### src/rtl/serial_byte_receiver_if.sv
// Byte-side handshake bundle of the serial receiver: the received byte, its
// valid/ready pair and the per-frame error pulses.
interface serial_byte_receiver_if #(
  parameter int DATA_BITS = 8
);
  logic [DATA_BITS-1:0] data_out;
  logic                 data_valid;
  logic                 data_ready;
  logic                 framing_error;
  logic                 overrun;

  modport master (
    output data_out,
    output data_valid,
    output framing_error,
    output overrun,
    input  data_ready
  );

  modport slave (
    input  data_out,
    input  data_valid,
    input  framing_error,
    input  overrun,
    output data_ready
  );
endinterface

### src/rtl/serial_byte_receiver.sv
// Asynchronous serial receiver: two-flop line synchronizer, mid-bit sampling
// FSM with LSB-first shift register, and a one-entry valid/ready holding register.
module serial_byte_receiver #(
  parameter int DATA_BITS    = 8,
  parameter int CLKS_PER_BIT = 16
) (
  input  logic                   clock,
  input  logic                   reset_L,
  input  logic                   serial_in,
  serial_byte_receiver_if.master rx
);

  localparam int CNT_W = $clog2(CLKS_PER_BIT);
  localparam int IDX_W = $clog2(DATA_BITS + 1);
  localparam int H     = CLKS_PER_BIT / 2;

  localparam logic [CNT_W-1:0] BIT_LAST  = CNT_W'(CLKS_PER_BIT - 1);
  localparam logic [CNT_W-1:0] HALF_LAST = CNT_W'(H - 1);
  localparam logic [IDX_W-1:0] IDX_LAST  = IDX_W'(DATA_BITS - 1);

  typedef enum logic [1:0] {IDLE, START, DATA, STOP} state_t;

  state_t               state, state_nxt;
  logic                 rx_p0, rx_p1;
  logic                 rx_s;
  logic [CNT_W-1:0]     bit_cnt;
  logic [IDX_W-1:0]     bit_idx;
  logic [DATA_BITS-1:0] shreg;
  logic                 shift_en;
  logic                 frame_done;
  logic                 frame_good;
  logic                 accept;

  // Line synchronizer: idle-high reset so a reset never looks like a start bit
  always_ff @(posedge clock or negedge reset_L) begin
    if (!reset_L) begin
      rx_p0 <= 1'b1;
      rx_p1 <= 1'b1;
    end else begin
      rx_p0 <= serial_in;
      rx_p1 <= rx_p0;
    end
  end

  assign rx_s = rx_p1;

  always_ff @(posedge clock or negedge reset_L) begin
    if (!reset_L) state <= IDLE;
    else          state <= state_nxt;
  end

  always_comb begin
    state_nxt  = state;
    shift_en   = 1'b0;
    frame_done = 1'b0;
    case (state)
      IDLE:  if (!rx_s) state_nxt = START;
      START: if (bit_cnt == HALF_LAST) state_nxt = rx_s ? IDLE : DATA;
      DATA: begin
        if (bit_cnt == BIT_LAST) begin
          shift_en = 1'b1;
          if (bit_idx == IDX_LAST) state_nxt = STOP;
        end
      end
      STOP: begin
        if (bit_cnt == BIT_LAST) begin
          frame_done = 1'b1;
          state_nxt  = IDLE;
        end
      end
      default: state_nxt = IDLE;
    endcase
  end

  // Counters restart on every state change and at each bit boundary
  always_ff @(posedge clock or negedge reset_L) begin
    if (!reset_L) begin
      bit_cnt <= '0;
      bit_idx <= '0;
      shreg   <= '0;
    end else begin
      if (state_nxt != state || state == IDLE || bit_cnt == BIT_LAST)
        bit_cnt <= '0;
      else
        bit_cnt <= bit_cnt + CNT_W'(1);

      if (state_nxt != state) bit_idx <= '0;
      else if (shift_en)      bit_idx <= bit_idx + IDX_W'(1);

      if (shift_en) shreg <= {rx_s, shreg[DATA_BITS-1:1]};
    end
  end

  assign frame_good = frame_done & rx_s;
  assign accept     = rx.data_valid & rx.data_ready;

  // Holding register: a new byte may replace the old one only on the accept edge
  always_ff @(posedge clock or negedge reset_L) begin
    if (!reset_L) begin
      rx.data_out      <= '0;
      rx.data_valid    <= 1'b0;
      rx.framing_error <= 1'b0;
      rx.overrun       <= 1'b0;
    end else begin
      rx.framing_error <= frame_done & ~rx_s;
      rx.overrun       <= frame_good & rx.data_valid & ~rx.data_ready;
      if (frame_good && (!rx.data_valid || rx.data_ready)) begin
        rx.data_out   <= shreg;
        rx.data_valid <= 1'b1;
      end else if (accept) begin
        rx.data_valid <= 1'b0;
      end
    end
  end

endmodule

### src/flat_wrapper.sv
// flat-port wrapper written by rule: the top's interface ports become plain ports
module serial_byte_receiver_flat 
#(
  parameter int DATA_BITS    = 8,
  parameter int CLKS_PER_BIT = 16
)
  (clock, reset_L, serial_in, rx_data_out, rx_data_valid, rx_framing_error, rx_overrun, rx_data_ready);
  serial_byte_receiver_if #(.DATA_BITS(DATA_BITS)) rx_i ();
  input  logic clock;
  input  logic reset_L;
  input  logic serial_in;
  output wire logic [$bits(rx_i.data_out)-1:0] rx_data_out;
  output wire logic [$bits(rx_i.data_valid)-1:0] rx_data_valid;
  output wire logic [$bits(rx_i.framing_error)-1:0] rx_framing_error;
  output wire logic [$bits(rx_i.overrun)-1:0] rx_overrun;
  input wire logic [$bits(rx_i.data_ready)-1:0] rx_data_ready;
  assign rx_data_out = rx_i.data_out;
  assign rx_data_valid = rx_i.data_valid;
  assign rx_framing_error = rx_i.framing_error;
  assign rx_overrun = rx_i.overrun;
  assign rx_i.data_ready = rx_data_ready;
  serial_byte_receiver #(.DATA_BITS(DATA_BITS), .CLKS_PER_BIT(CLKS_PER_BIT)) u_core (.clock(clock), .reset_L(reset_L), .serial_in(serial_in), .rx(rx_i));
endmodule
### config.mk
export PLATFORM = asap7
export DESIGN_NAME = serial_byte_receiver_flat
export DESIGN_NICKNAME = d
export VERILOG_FILES = /design/src/rtl/serial_byte_receiver_if.sv /design/src/rtl/serial_byte_receiver.sv /design/src/flat_wrapper.sv
export SDC_FILE = /design/constraint.sdc
export NUM_CORES = 1
export LEC_CHECK = 0
export BUFFER_PORTS_ARGS = -buffer_cell BUFx3_ASAP7_75t_R
export CAP_MARGIN = 5
export CORE_AREA = 1 1 7.9 8.1
export CORNER = BC
export DETAILED_ROUTE_END_ITERATION = 8
export DIE_AREA = 0 0 8.9 9.1
export GPL_TIMING_DRIVEN = 0
export PLACE_DENSITY = 0.73
export REMOVE_ABC_BUFFERS = 1
export SETUP_SLACK_MARGIN = 20.0
export SLEW_MARGIN = 20
export SYNTH_ARGS = -nofsm -noshare
export SYNTH_HDL_FRONTEND = slang
export SYNTH_SLANG_ARGS = --single-unit
### constraint.sdc
# times in ps, capacitances in fF
create_clock -name clock -period 357 [get_ports clock]
set_input_delay 107.1 -clock clock [delete_from_list [all_inputs] [get_ports clock]]
set_output_delay 107.1 -clock clock [all_outputs]
set_load 5 [all_outputs]
=== After elaboration in Yosys (flattened, before gate mapping) ===
Index checks and enable logic that the tools add are counted.

* Reductions and logical operators: 8
* Multipliers: 0
* Equal/unequal tests: 7
* Shifts and indexed selects: 0
* $lt $le $gt $ge: 0
* Bitwise gates (word level): 7
* Add/sub/neg operators: 2
* Divide/modulo/power cells: 0
* Mux-type cells: 15

{| class="wikitable"
|+ Operator list
! kind !! number
|-
| 2-bit two-way mux || 6
|-
| 4-bit two-way mux || 3
|-
| 4-bit by 1-bit adder with 4-bit output (second input constant) || 2
|-
| 4-bit by 3-bit equality test with 1-bit output (second input constant) || 2
|-
| 2-bit case mux with 4 select lines || 1
|-
| 1-bit bitwise AND || 5
|-
| 1-bit two-way mux || 5
|-
| 2-bit equality test (second input constant) || 2
|-
| 4-bit equality test (second input constant) || 1
|-
| 2-bit nonzero test || 2
|-
| 1-bit logical OR || 3
|-
| 2-bit by 1-bit equality test with 1-bit output (second input constant) || 1
|-
| 2-bit logical NOT || 1
|-
| 2-bit != test || 1
|-
| 1-bit NOT || 2
|-
| 1-bit logical AND || 1
|-
| 1-bit logical NOT || 1
|}

* Flip-flop bits (word level): 31
* Output and inout port bits: 11
* Logic and storage cells: 49
* Memories: 0
* Bits in writable memories: 0
* Latch bits: 0
* ROM bits: 0

=== Longest topological paths before layout ===
Gate-level depths: netlist of run 1.

* Word-level depth: 8
* Mapped depth: 6
* Gate-level depth less buffers: 4

=== Least setup slack after synthesis of run 1 ===
OpenSTA, ideal clock, no wires.

* Kind: input-to-reg
* Start point: input rx_data_ready
* End point: register, netlist name u_core.rx.data_out[5]
* Buffers on the path: 2
* Data required time: 342.4 ps
* Cell stages on the path: 6
* Setup time: 14.6 ps
* Arrival time: 202.3 ps
* Path slack: 140.1 ps
* Path through: NOR2x1 OR5x1 BUFx6f BUFx12f NAND2x1 OA21x2

* Cells in the longest elaborated chain, start to end: 2

{| class="wikitable"
|+ Ends and longest elaborated chain
! item !! line !! text
|-
| start, declared || flat_wrapper.sv:16 || <nowiki>input wire logic [$bits(rx_i.data_ready)-1:0] rx_data_ready;</nowiki>
|-
| 1-bit logical OR || serial_byte_receiver.sv:107 || <nowiki>if (frame_good && (!rx.data_valid || rx.data_ready)) begin</nowiki>
|-
| 1-bit logical AND || serial_byte_receiver.sv:107 ||
|}

Every way passes these cells.
A chain may end at the register's enable or synchronous reset.

=== Worst setup path in the final report of run 1 ===
* Start point: register u_core.bit_cnt[0]
* End point: register, netlist name u_core.rx.data_out[6]

* Cells in the longest elaborated chain, start to end: 5

{| class="wikitable"
|+ Ends and longest elaborated chain
! item !! line !! text
|-
| start, declared || serial_byte_receiver.sv:26 || <nowiki>logic [CNT_W-1:0] bit_cnt;</nowiki>
|-
| start signal, assigned || serial_byte_receiver.sv:85 || <nowiki>bit_cnt <= bit_cnt + CNT_W'(1);</nowiki>
|-
| 4-bit equality test || serial_byte_receiver.sv:66 || <nowiki>if (bit_cnt == BIT_LAST) begin</nowiki>
|-
| 1-bit two-way mux || serial_byte_receiver.sv:66 ||
|-
| 1-bit two-way mux || serial_byte_receiver.sv:56 || <nowiki>case (state)</nowiki>
|-
| 1-bit bitwise AND || serial_byte_receiver.sv:94 || <nowiki>assign frame_good = frame_done & rx_s;</nowiki>
|-
| 1-bit logical AND || serial_byte_receiver.sv:107 ||
|}

Every way passes these cells.

==> flow_summary.json, run 1 <==
{
  "fin_setup_tns_ps": 0,
  "synth-seq-cells": 31,
  "crit_type": "reg2reg",
  "num_io_pins": 15,
  "peakVddDrop_v": 0.00275,
  "synth.top_cell.area_share_pct": 57.1,
  "syn_inst": 134,
  "cp.arrival_ps": 259,
  "clock_path_buffers": 2,
  "layout.nets": 184,
  "ys_warn_count": 1,
  "drc": 0,
  "post-route-period-util_pct": 65.8,
  "hp-start": "u_core.rx_p0",
  "grt_pass1_wl_um": 522,
  "crit_required_ps": 381,
  "rows": 26,
  "start_util_pct": 42.7,
  "syn_area_per_cell_um2": 0.154,
  "pwr-share-seq_pct": 45.2,
  "fp.coreArea_um2": 48.1,
  "fillers": 251,
  "dr.pass1.iters": 3,
  "drv_cap": 0,
  "timing.rr.start": "u_core.bit_cnt[0]",
  "cts_sinks": 31,
  "grt_max_degree": 32,
  "synth.most_common_cell": "DFFASRHQNx1",
  "ys_top_cells_by_area": "DFFASRHQNx1 (57%), OA21x2 (9.4%), NAND2x1 (8.9%), INVx1 (5.7%), AND3x1 (2.6%)",
  "io_buffers": 14,
  "clkLatencyLatePin_ps": 36,
  "grt_setup_unrepaired": "no",
  "critical_path.endpoint_type": "flip-flop",
  "maxSlewHeadroom_pct": 66.9,
  "cts.clk_slew.worst_paths_ps": 21,
  "crit_path_start_kind": "flip-flop",
  "cp_max_fo": 16,
  "cts_setup_buffers": 0,
  "outcome": "finished, final reports clean",
  "dp.cells": 225,
  "die_w_um": 8.90,
  "place.gp.congestion": 0.488,
  "postRouteAntennaNets": 0,
  "num_vias": 1280,
  "r2r_slack_ps": 122,
  "syn-cell-area_um2": 20.6,
  "syn_to_final_growth_pct": 20.1,
  "grt_util_all_layers_pct": 5.04,
  "cts_made_buffers": 5,
  "multiInputGateArea_um2": 6.94,
  "seqCellArea_um2": 11.8,
  "final_util_pct": 51.3,
  "startpoint": "u_core.bit_cnt[0]",
  "cts_tree": "done",
  "setup_violations": 0,
  "worst_pin_slew_ps": 106,
  "period_needed_ps": 235,
  "n_antenna_cell": 0,
  "drive_above_1_share_pct": 29.3,
  "switching_share_pct": 35.4,
  "die_h_um": 9.10,
  "p_clk_share_pct": 18.9,
  "synthTopCellsByCount": "DFFASRHQNx1 (31), INVx1 (27), NAND2x1 (21)",
  "wl_per_cell_um": 1.25,
  "synthFlopType": "DFFASRHQNx1",
  "hold_class": "reg2reg",
  "hpwl_um": 204,
  "die_area_um2": 81.0,
  "p_per_area_mw_per_mm2": 18800,
  "async_flop_share_pct": 100,
  "slew_violations": 0,
  "synth_area_leader_cell": "DFFASRHQNx1",
  "cts.repair.resized": 0,
  "stdcell_count": 233,
  "p_switching_uw": 164,
  "synth_cell_type_count": 23,
  "yosysSeqAreaShare_pct": 57.1,
  "grt_pass1_vias": 1217,
  "routed_wl_um": 292,
  "p_int_uw": 300,
  "p_leak_nw": 10.6,
  "max_freq_mhz": 4260,
  "drt-vias-per-instance": 5.49,
  "cts_hold_buf": 0,
  "ctsRootBufferMaster": "BUFx2",
  "skew_ps": 3.09,
  "drt_iter0_drc": 26,
  "cts_max_level": 2,
  "combinationalPowerShare_pct": 36.0,
  "overflow": 0,
  "finalHoldViolCount": 0
}
## power groups by stage
stage | Combinational (mW) | Clock [mW] | Sequential (mW)
detailed placement | 0.167 | 0 | 0.213
finish | 0.167 | 0.0875 | 0.210
global placement | 0.165 | 0 | 0.212
global route | 0.175 | 0.0938 | 0.213
floorplan | 0.139 | 0 | 0.208
CTS | 0.167 | 0.0894 | 0.210
## sequential cells by signal (all words and copies together), names as in the netlist, 2 cells and up
register            count
u_core.state            2
u_core.shreg            8
u_core.bit_cnt          4
u_core.bit_idx          4
u_core.rx.data_out      8
## cells by family after synthesis
logic type             synth area share, %
AND/OR/NAND/NOR                       20.4
other                                0.213
flip-flops                            57.1
AO/OA/AOI/OAI                         12.5
buffers and inverters                 8.93
XOR/XNOR                             0.780
## placed cells by master (no fill, tap or decap)
cell type and n:
OR4x1 1, AND4x2 1, OA22x2 1, AND2x2 2, OA33x2 1, DFFASRHQNx1 31
NAND2x1 21, OR2x2 1, TIEHIx1 31, OA21x2 19, AND3x1 6, OR3x1 4
OR3x4 1, INVx1 27, NOR2x1 2, XOR2x2 1, OR5x1 2, BUFx2 7
BUFx12 1, OR4x2 4, BUFx3 14, OAI21x1 3
## layout make-up
cell class                      count  area share [%]
Inverter                           27            4.78
Clock buffer                        8            3.01
Tie cell                           31            5.49
Multi-Input combinational cell     70            28.1
Sequential cell                    31            47.6
Tap cell                           52            6.14
Timing Repair Buffer               14            4.96
## layer usage
| metal | up-vias | part of all wire [%] | routed length (um) | track usage (%) |
|---|---|---|---|---|
| M4 | 11 | 7.9 | 23 | 2.36 |
| M5 | 0 | 2.4 | 7 | 1.55 |
| M6 | 0 | 0 | 0 | 0 |
| M3 | 51 | 51 | 148 | 10.4 |
| M1 | 486 | - | - | - |
| M2 | 732 | 39 | 113 | 10.3 |
| M7 | - | 0 | 0 | 0 |
## worst max-delay path: stages (launching register included)
cell	delay, ps
DFFASRHQNx1	58
OR4x2	47
OR5x1	75
NAND2x1	19
OA21x2	18
## final timing paths
check,endpoint,cells after the start
worst max register to register,u_core.rx.data_out[6],4
worst min register to register,u_core.rx_p1,1
worst max-delay path,u_core.rx.data_out[6],4
worst min-delay path,u_core.rx_p1,1
max in group asynchronous,u_core.rx_p1,1
min in group asynchronous,u_core.rx.data_out[3],1
## metrics by stage
stage	worst slack, ps	hold WS [ps]	power [mW]	area, um2
final	122	31.5	0.464	24.7
after global routing	114	32.4	0.483	24.7
after CTS	123	32.1	0.467	24.7
after detailed placement	102	31.8	0.380	24.0
after global placement	101	31.5	0.377	24.0
after floorplan	127	30.8	0.347	21.2
Note: power is estimated with default switching activity, not from simulation.
==> run 2, diff against run 1 <==
--- a/config.mk
+++ b/config.mk
@@ -12,7 +12,7 @@
 export DETAILED_ROUTE_END_ITERATION = 8
 export DIE_AREA = 0 0 8.9 9.1
 export GPL_TIMING_DRIVEN = 0
-export PLACE_DENSITY = 0.73
+export PLACE_DENSITY = 0.75
 export REMOVE_ABC_BUFFERS = 1
 export SETUP_SLACK_MARGIN = 20.0
 export SLEW_MARGIN = 20
==> constraint.sdc (replaced) <==
# times in ps, capacitances in fF
create_clock -name clock -period 197 [get_ports clock]
set_input_delay 59.1 -clock clock [delete_from_list [all_inputs] [get_ports clock]]
set_output_delay 59.1 -clock clock [all_outputs]
set_load 5 [all_outputs]
==> run 2 against run 1 <==
Compared with the run above:
- global-route usage is 0.19 points higher
- clock power rose to 2.5 times the previous value
- combinational power increased by 110%
- via count increased by 2.0%
- worst hold slack got worse by 13 ps
- register-to-register slack got worse by 110 ps
- flip-flop and latch count is the same
- utilization grew 3.9 points
- critical path depth rose by 1
- first-iteration DRC count down 35%
- sequential share of layout area fell by 3.4 points
- critical path type unchanged
- critical endpoint unchanged
- largest cell class unchanged
==> flow_summary.json, run 2 (synthesis gave the netlist of run 1 again) <==
{
  "worst_r2r_path_depth": 5,
  "maxSlewHeadroom_pct": 77.7,
  "worst_pin_slew_ps": 71.3,
  "stdcell_count": 249,
  "whs_ps": 18.2,
  "crit_path_start_kind": "flip-flop",
  "setup_violations": 0,
  "die_w_um": 8.90,
  "critical_path.endpoint_type": "flip-flop",
  "ctsRootBufferMaster": "BUFx2",
  "p_leak_nw": 13.5,
  "dpl_cell_area_um2": 24.0,
  "drc": 0,
  "crit_required_ps": 221,
  "p_per_area_mw_per_mm2": 35100,
  "skew_ps": 2.91,
  "seqCellArea_um2": 11.8,
  "p_total_uw": 932,
  "postRouteAntennaNets": 0,
  "cts_sinks": 31,
  "max_stage_delay_ps": 47,
  "layout.nets": 200,
  "drt_iter0_drc": 17,
  "min_to": "u_core.rx_p0",
  "clkLatencyLatePin_ps": 37,
  "fin_ws_ps": 8.26,
  "fin_setup_tns_ps": 0,
  "grt-busiest-layer": "M2",
  "cp.arrival_ps": 213,
  "grt_pass1_vias": 1233,
  "place.gp.congestion": 0.488,
  "hold_class": "in2reg",
  "overflow": 0,
  "die_area_um2": 81.0,
  "grt_pass1_wl_um": 531,
  "grt_util_all_layers_pct": 5.23,
  "use_m2_pct": 10.9,
  "drv_cap": 0,
  "multiInputGateArea_um2": 6.97,
  "dp.cells": 225,
  "hpwl_um": 194,
  "syn_to_final_growth_pct": 29.3,
  "cts_max_level": 2,
  "hold-path-cell-count": 1,
  "peakVddDrop_v": 0.00559,
  "cp_max_fo": 14,
  "drt-vias-per-instance": 5.24,
  "dp_slack_ps": -34.8,
  "dr.pass1.iters": 3,
  "m3_usage_pct": 10.6,
  "crit_chain": "OR4x2, OR5x2, BUFx6f, NAND2x1, OA21x2",
  "crit_type": "reg2reg",
  "io_buffers": 14,
  "num_vias": 1305,
  "outcome": "finished, final reports clean",
  "timing.rr.start": "u_core.bit_cnt[2]",
  "fp.coreArea_um2": 48.1,
  "cts.clk_slew.worst_paths_ps": 22,
  "max_freq_mhz": 5300,
  "wl_per_cell_um": 1.24,
  "slowest_stage": "DFFASRHQNx1",
  "cts_hold_buf": 0,
  "fillers": 243,
  "final_area_um2": 26.6,
  "grt_max_degree": 32,
  "clock_path_buffers": 2,
  "drive_above_1_share_pct": 36.0,
  "r2r_slack_ps": 8,
  "die_h_um": 9.10,
  "routed_wl_um": 308,
  "final_util_pct": 55.2,
  "largestRegisters": "u_core.rx.data_out: 8 flops, u_core.shreg: 8 flops",
  "grt_setup_unrepaired": "yes",
  "start_util_pct": 42.7,
  "finalHoldViolCount": 0,
  "period_needed_ps": 189,
  "use_m4_pct": 2.77,
  "num_io_pins": 15,
  "n_antenna_cell": 0,
  "slew_violations": 0,
  "cts_made_buffers": 5,
  "hp-start": "serial_in",
  "cts_tree": "done",
  "post-route-period-util_pct": 95.8,
  "regToRegEndpoint": "u_core.rx.data_out[6]",
  "rows": 26,
  "final_cell_mix": "DFFASRHQNx1 (31), TIEHIx1 (31), INVx1 (27), BUFx3 (26), NAND2x1 (21)"
}
## run 2: cell count changes in the layout (fill, tap and decap cells not counted)
cell	change
BUFx3	+12
BUFx12	+2
BUFx6f	+2
BUFx2	-1
BUFx4f	+1
OR3x1	-1
OR3x2	+1
OR5x1	-1
OR5x2	+1
## run 2: power by group
part           internal [mW]  switching (mW)  leakage [nW]
Sequential             0.298          0.0658          3.39
Clock                  0.136          0.0828         0.902
Combinational          0.188           0.161          9.18
Total                  0.622           0.310          13.5
## run 2: how the worst max path moves through the flow
stage | start | to | slack, ps | depth (start not counted)
after floorplan | u_core.bit_cnt[0] | u_core.rx.data_out[0] | -18 | 4
after global placement | u_core.bit_cnt[0] | u_core.rx.data_out[5] | -35 | 4
after detailed placement | u_core.bit_cnt[0] | u_core.rx.data_out[5] | -35 | 4
after CTS | u_core.bit_cnt[1] | u_core.rx.data_out[5] | 9 | 5
after global routing | u_core.bit_cnt[2] | u_core.rx.data_out[6] | 6 | 5
final | u_core.bit_cnt[2] | u_core.rx.data_out[6] | 8 | 5
## run 2: layout make-up
type | count | share of cell area (%)
Clock buffer | 8 | 4.00
Inverter | 27 | 4.44
Multi-Input combinational cell | 70 | 26.2
Sequential cell | 31 | 44.2
Tap cell | 52 | 5.70
Tie cell | 31 | 5.10
Timing Repair Buffer | 30 | 10.4
## run 2: layer usage
layer	wire (um)	part of all wire, %
M2	113	37
M3	163	53
M4	26	8.4
M5	5	1.6
M6	0	0
M7	0	0
## run 2: timing repair
action / 4_1_cts / 5_1_grt
pin swaps: 3 / 2
cloned: 0 / 1
setup endpoints to repair: 24 / 15
setup buffers: 12 / 3
gates resized for setup: 2 / 1
## run 2: critical path: cells and delay by family, from the launching register on
kind	cells	cell delay [ps]
AND/OR/NAND/NOR	3	90
flip-flops	1	47
buffers and inverters	1	19
AO/OA/AOI/OAI	1	17
==> run 3, diff against run 2 <==
==> constraint.sdc (replaced) <==
# times in ps, capacitances in fF
create_clock -name clock -period 197 [get_ports clock]
set_input_delay 39.4 -clock clock [delete_from_list [all_inputs] [get_ports clock]]
set_output_delay 39.4 -clock clock [all_outputs]
set_load 5 [all_outputs]
==> run 3 against run 2 <==
Compared with the run above:
- non-clock buffer count decreased by 1
- worst setup slack got worse by 0.16 ps
- clock power hardly changed
- via count shrank 0.46%
- die area unchanged
- combinational power barely moved
- sequential power about the same
- clock skew grew 0.15 ps
- final area grew 0.38%
- sequential share of layout area shrank 0.17 points
- critical path type unchanged
- largest power group unchanged
==> flow_summary.json, run 3 (synthesis gave the netlist of run 1 again) <==
{
  "r2r_slack_ps": 8,
  "setup_violations": 0,
  "hold_class": "in2reg",
  "hpwl_um": 194,
  "grt_pass1_wl_um": 524,
  "crit_path_start_kind": "flip-flop",
  "period_needed_ps": 189,
  "worst_r2r_path_depth": 5,
  "final_area_um2": 26.7,
  "drc": 0,
  "overflow": 0,
  "min_to": "u_core.rx.data_valid",
  "slew_violations": 0,
  "die_h_um": 9.10,
  "routed_wl_um": 311,
  "syn_to_final_growth_pct": 29.8,
  "fin_ws_ps": 8.10,
  "cts_sinks": 31,
  "hp-start": "rx_data_ready",
  "clkLatencyLatePin_ps": 37,
  "critical_path.endpoint_type": "flip-flop",
  "outcome": "finished, final reports clean",
  "startpoint": "u_core.bit_cnt[2]",
  "highest_layer": "M5",
  "cts_tree": "done",
  "n_antenna_cell": 0,
  "cp_max_fo": 7,
  "io_buffers": 14,
  "layout.nets": 199,
  "seqCellArea_um2": 11.8,
  "worst_pin_slew_ps": 74.0,
  "fp.coreArea_um2": 48.1,
  "grt_setup_unrepaired": "yes",
  "cts_max_level": 2,
  "multiInputGateArea_um2": 7.09,
  "regToRegEndpoint": "u_core.rx.data_out[1]",
  "timing.rr.start": "u_core.bit_cnt[2]",
  "p_per_area_mw_per_mm2": 35000,
  "drt_iter0_drc": 21,
  "largestRegisters": "u_core.rx.data_out: 8 flops, u_core.shreg: 8 flops",
  "hold-path-cell-count": 2,
  "ctsRootBufferMaster": "BUFx2",
  "cp.arrival_ps": 213,
  "drt-vias-per-instance": 5.24,
  "cts.clk_slew.worst_paths_ps": 22,
  "die_area_um2": 81.0,
  "wl_m2_um": 117,
  "die_w_um": 8.90,
  "dp_slack_ps": -34.8,
  "postRouteAntennaNets": 0,
  "drive_above_1_share_pct": 36.7,
  "place.gp.congestion": 0.488,
  "num_io_pins": 15,
  "start_util_pct": 42.7,
  "dr.pass1.iters": 3,
  "skew_ps": 3.06,
  "post-route-period-util_pct": 95.9,
  "routed-wl-m3_um": 164,
  "p_leak_nw": 13.6,
  "final_cell_mix": "DFFASRHQNx1 (31), TIEHIx1 (31), INVx1 (27), BUFx3 (23)",
  "grt_pass1_vias": 1221,
  "clock_path_buffers": 2,
  "final_util_pct": 55.5,
  "crit_type": "reg2reg",
  "whs_ps": 5.55,
  "rows": 26,
  "num_vias": 1299,
  "grt_util_all_layers_pct": 5.14,
  "dpl_cell_area_um2": 24.0,
  "maxSlewHeadroom_pct": 76.9,
  "crit_required_ps": 221,
  "drv_cap": 0,
  "cts_made_buffers": 5,
  "wl_m4_um": 24,
  "grt_max_degree": 32,
  "max_freq_mhz": 5290,
  "fillers": 243,
  "wl_per_cell_um": 1.25,
  "finalHoldViolCount": 0,
  "peakVddDrop_v": 0.00563
}
run 3: cell types whose count changed in the layout (fill, tap and decap cells not counted), sizes merged:
| cell | previous run | this run |
|---|---|---|
| BUF | 38 | 37 |
run 3: stage by stage:
stage / setup TNS, ps / power [mW] / cells
floorplan: -202 / 0.629 / 159
detailed placement: -456 / 0.688 / 225
finish: 0 / 0.933 / 248
global route: 0 / 0.964 / 248
CTS: 0 / 0.931 / 244
global placement: -437 / 0.684 / 225
run 3: final cells by class:
class / count / area share [%]
sequential: 31 / 44.0
inverter: 27 / 4.42
timing repair buffer: 29 / 10.3
multi-input combinational: 70 / 26.5
clock buffer: 8 / 3.99
tap: 52 / 5.68
tie: 31 / 5.08
run 3: worst max path at each step:
| stage | endpoint | slack (ps) | depth (start not counted) |
|---|---|---|---|
| floorplan | u_core.rx.data_out[0] | -18 | 4 |
| global placement | u_core.rx.data_out[5] | -35 | 4 |
| detailed placement | u_core.rx.data_out[5] | -35 | 4 |
| CTS | u_core.rx.data_out[5] | 9 | 5 |
| global route | u_core.rx.data_out[1] | 6 | 5 |
| finish | u_core.rx.data_out[1] | 8 | 5 |
run 3: repair_timing:
| item | CTS | global route |
|---|---|---|
| endpoints found under the setup margin | 23 | 13 |
| setup buffers | 10 | 2 |
| endpoints found under the hold margin | 1 | 0 |
| pin swaps | 3 | 3 |
| resized for setup | 2 | 5 |
| cloned | 0 | 2 |
| hold buffers | 1 | 0 |
run 3: power breakdown:
part / switching (mW) / internal, mW / leakage, nW
combinational: 0.160 / 0.188 / 9.35
sequential: 0.0684 / 0.298 / 3.39
clock: 0.0827 / 0.136 / 0.902
run 3: routing by layer:
| metal | vias to the layer above | track usage [%] |
|---|---|---|
| M3 | 48 | 10.3 |
| M4 | 11 | 2.72 |
| M6 | 0 | 0 |
| M5 | 0 | 1.33 |
| M1 | 516 | - |
| M7 | - | 0 |
| M2 | 724 | 10.7 |
run 3: critical path: stages (launching register included):
cell         delay, ps
DFFASRHQNx1         47
OR4x2               39
OR5x2               44
BUFx3               21
NAND2x1              9
OA21x2              16
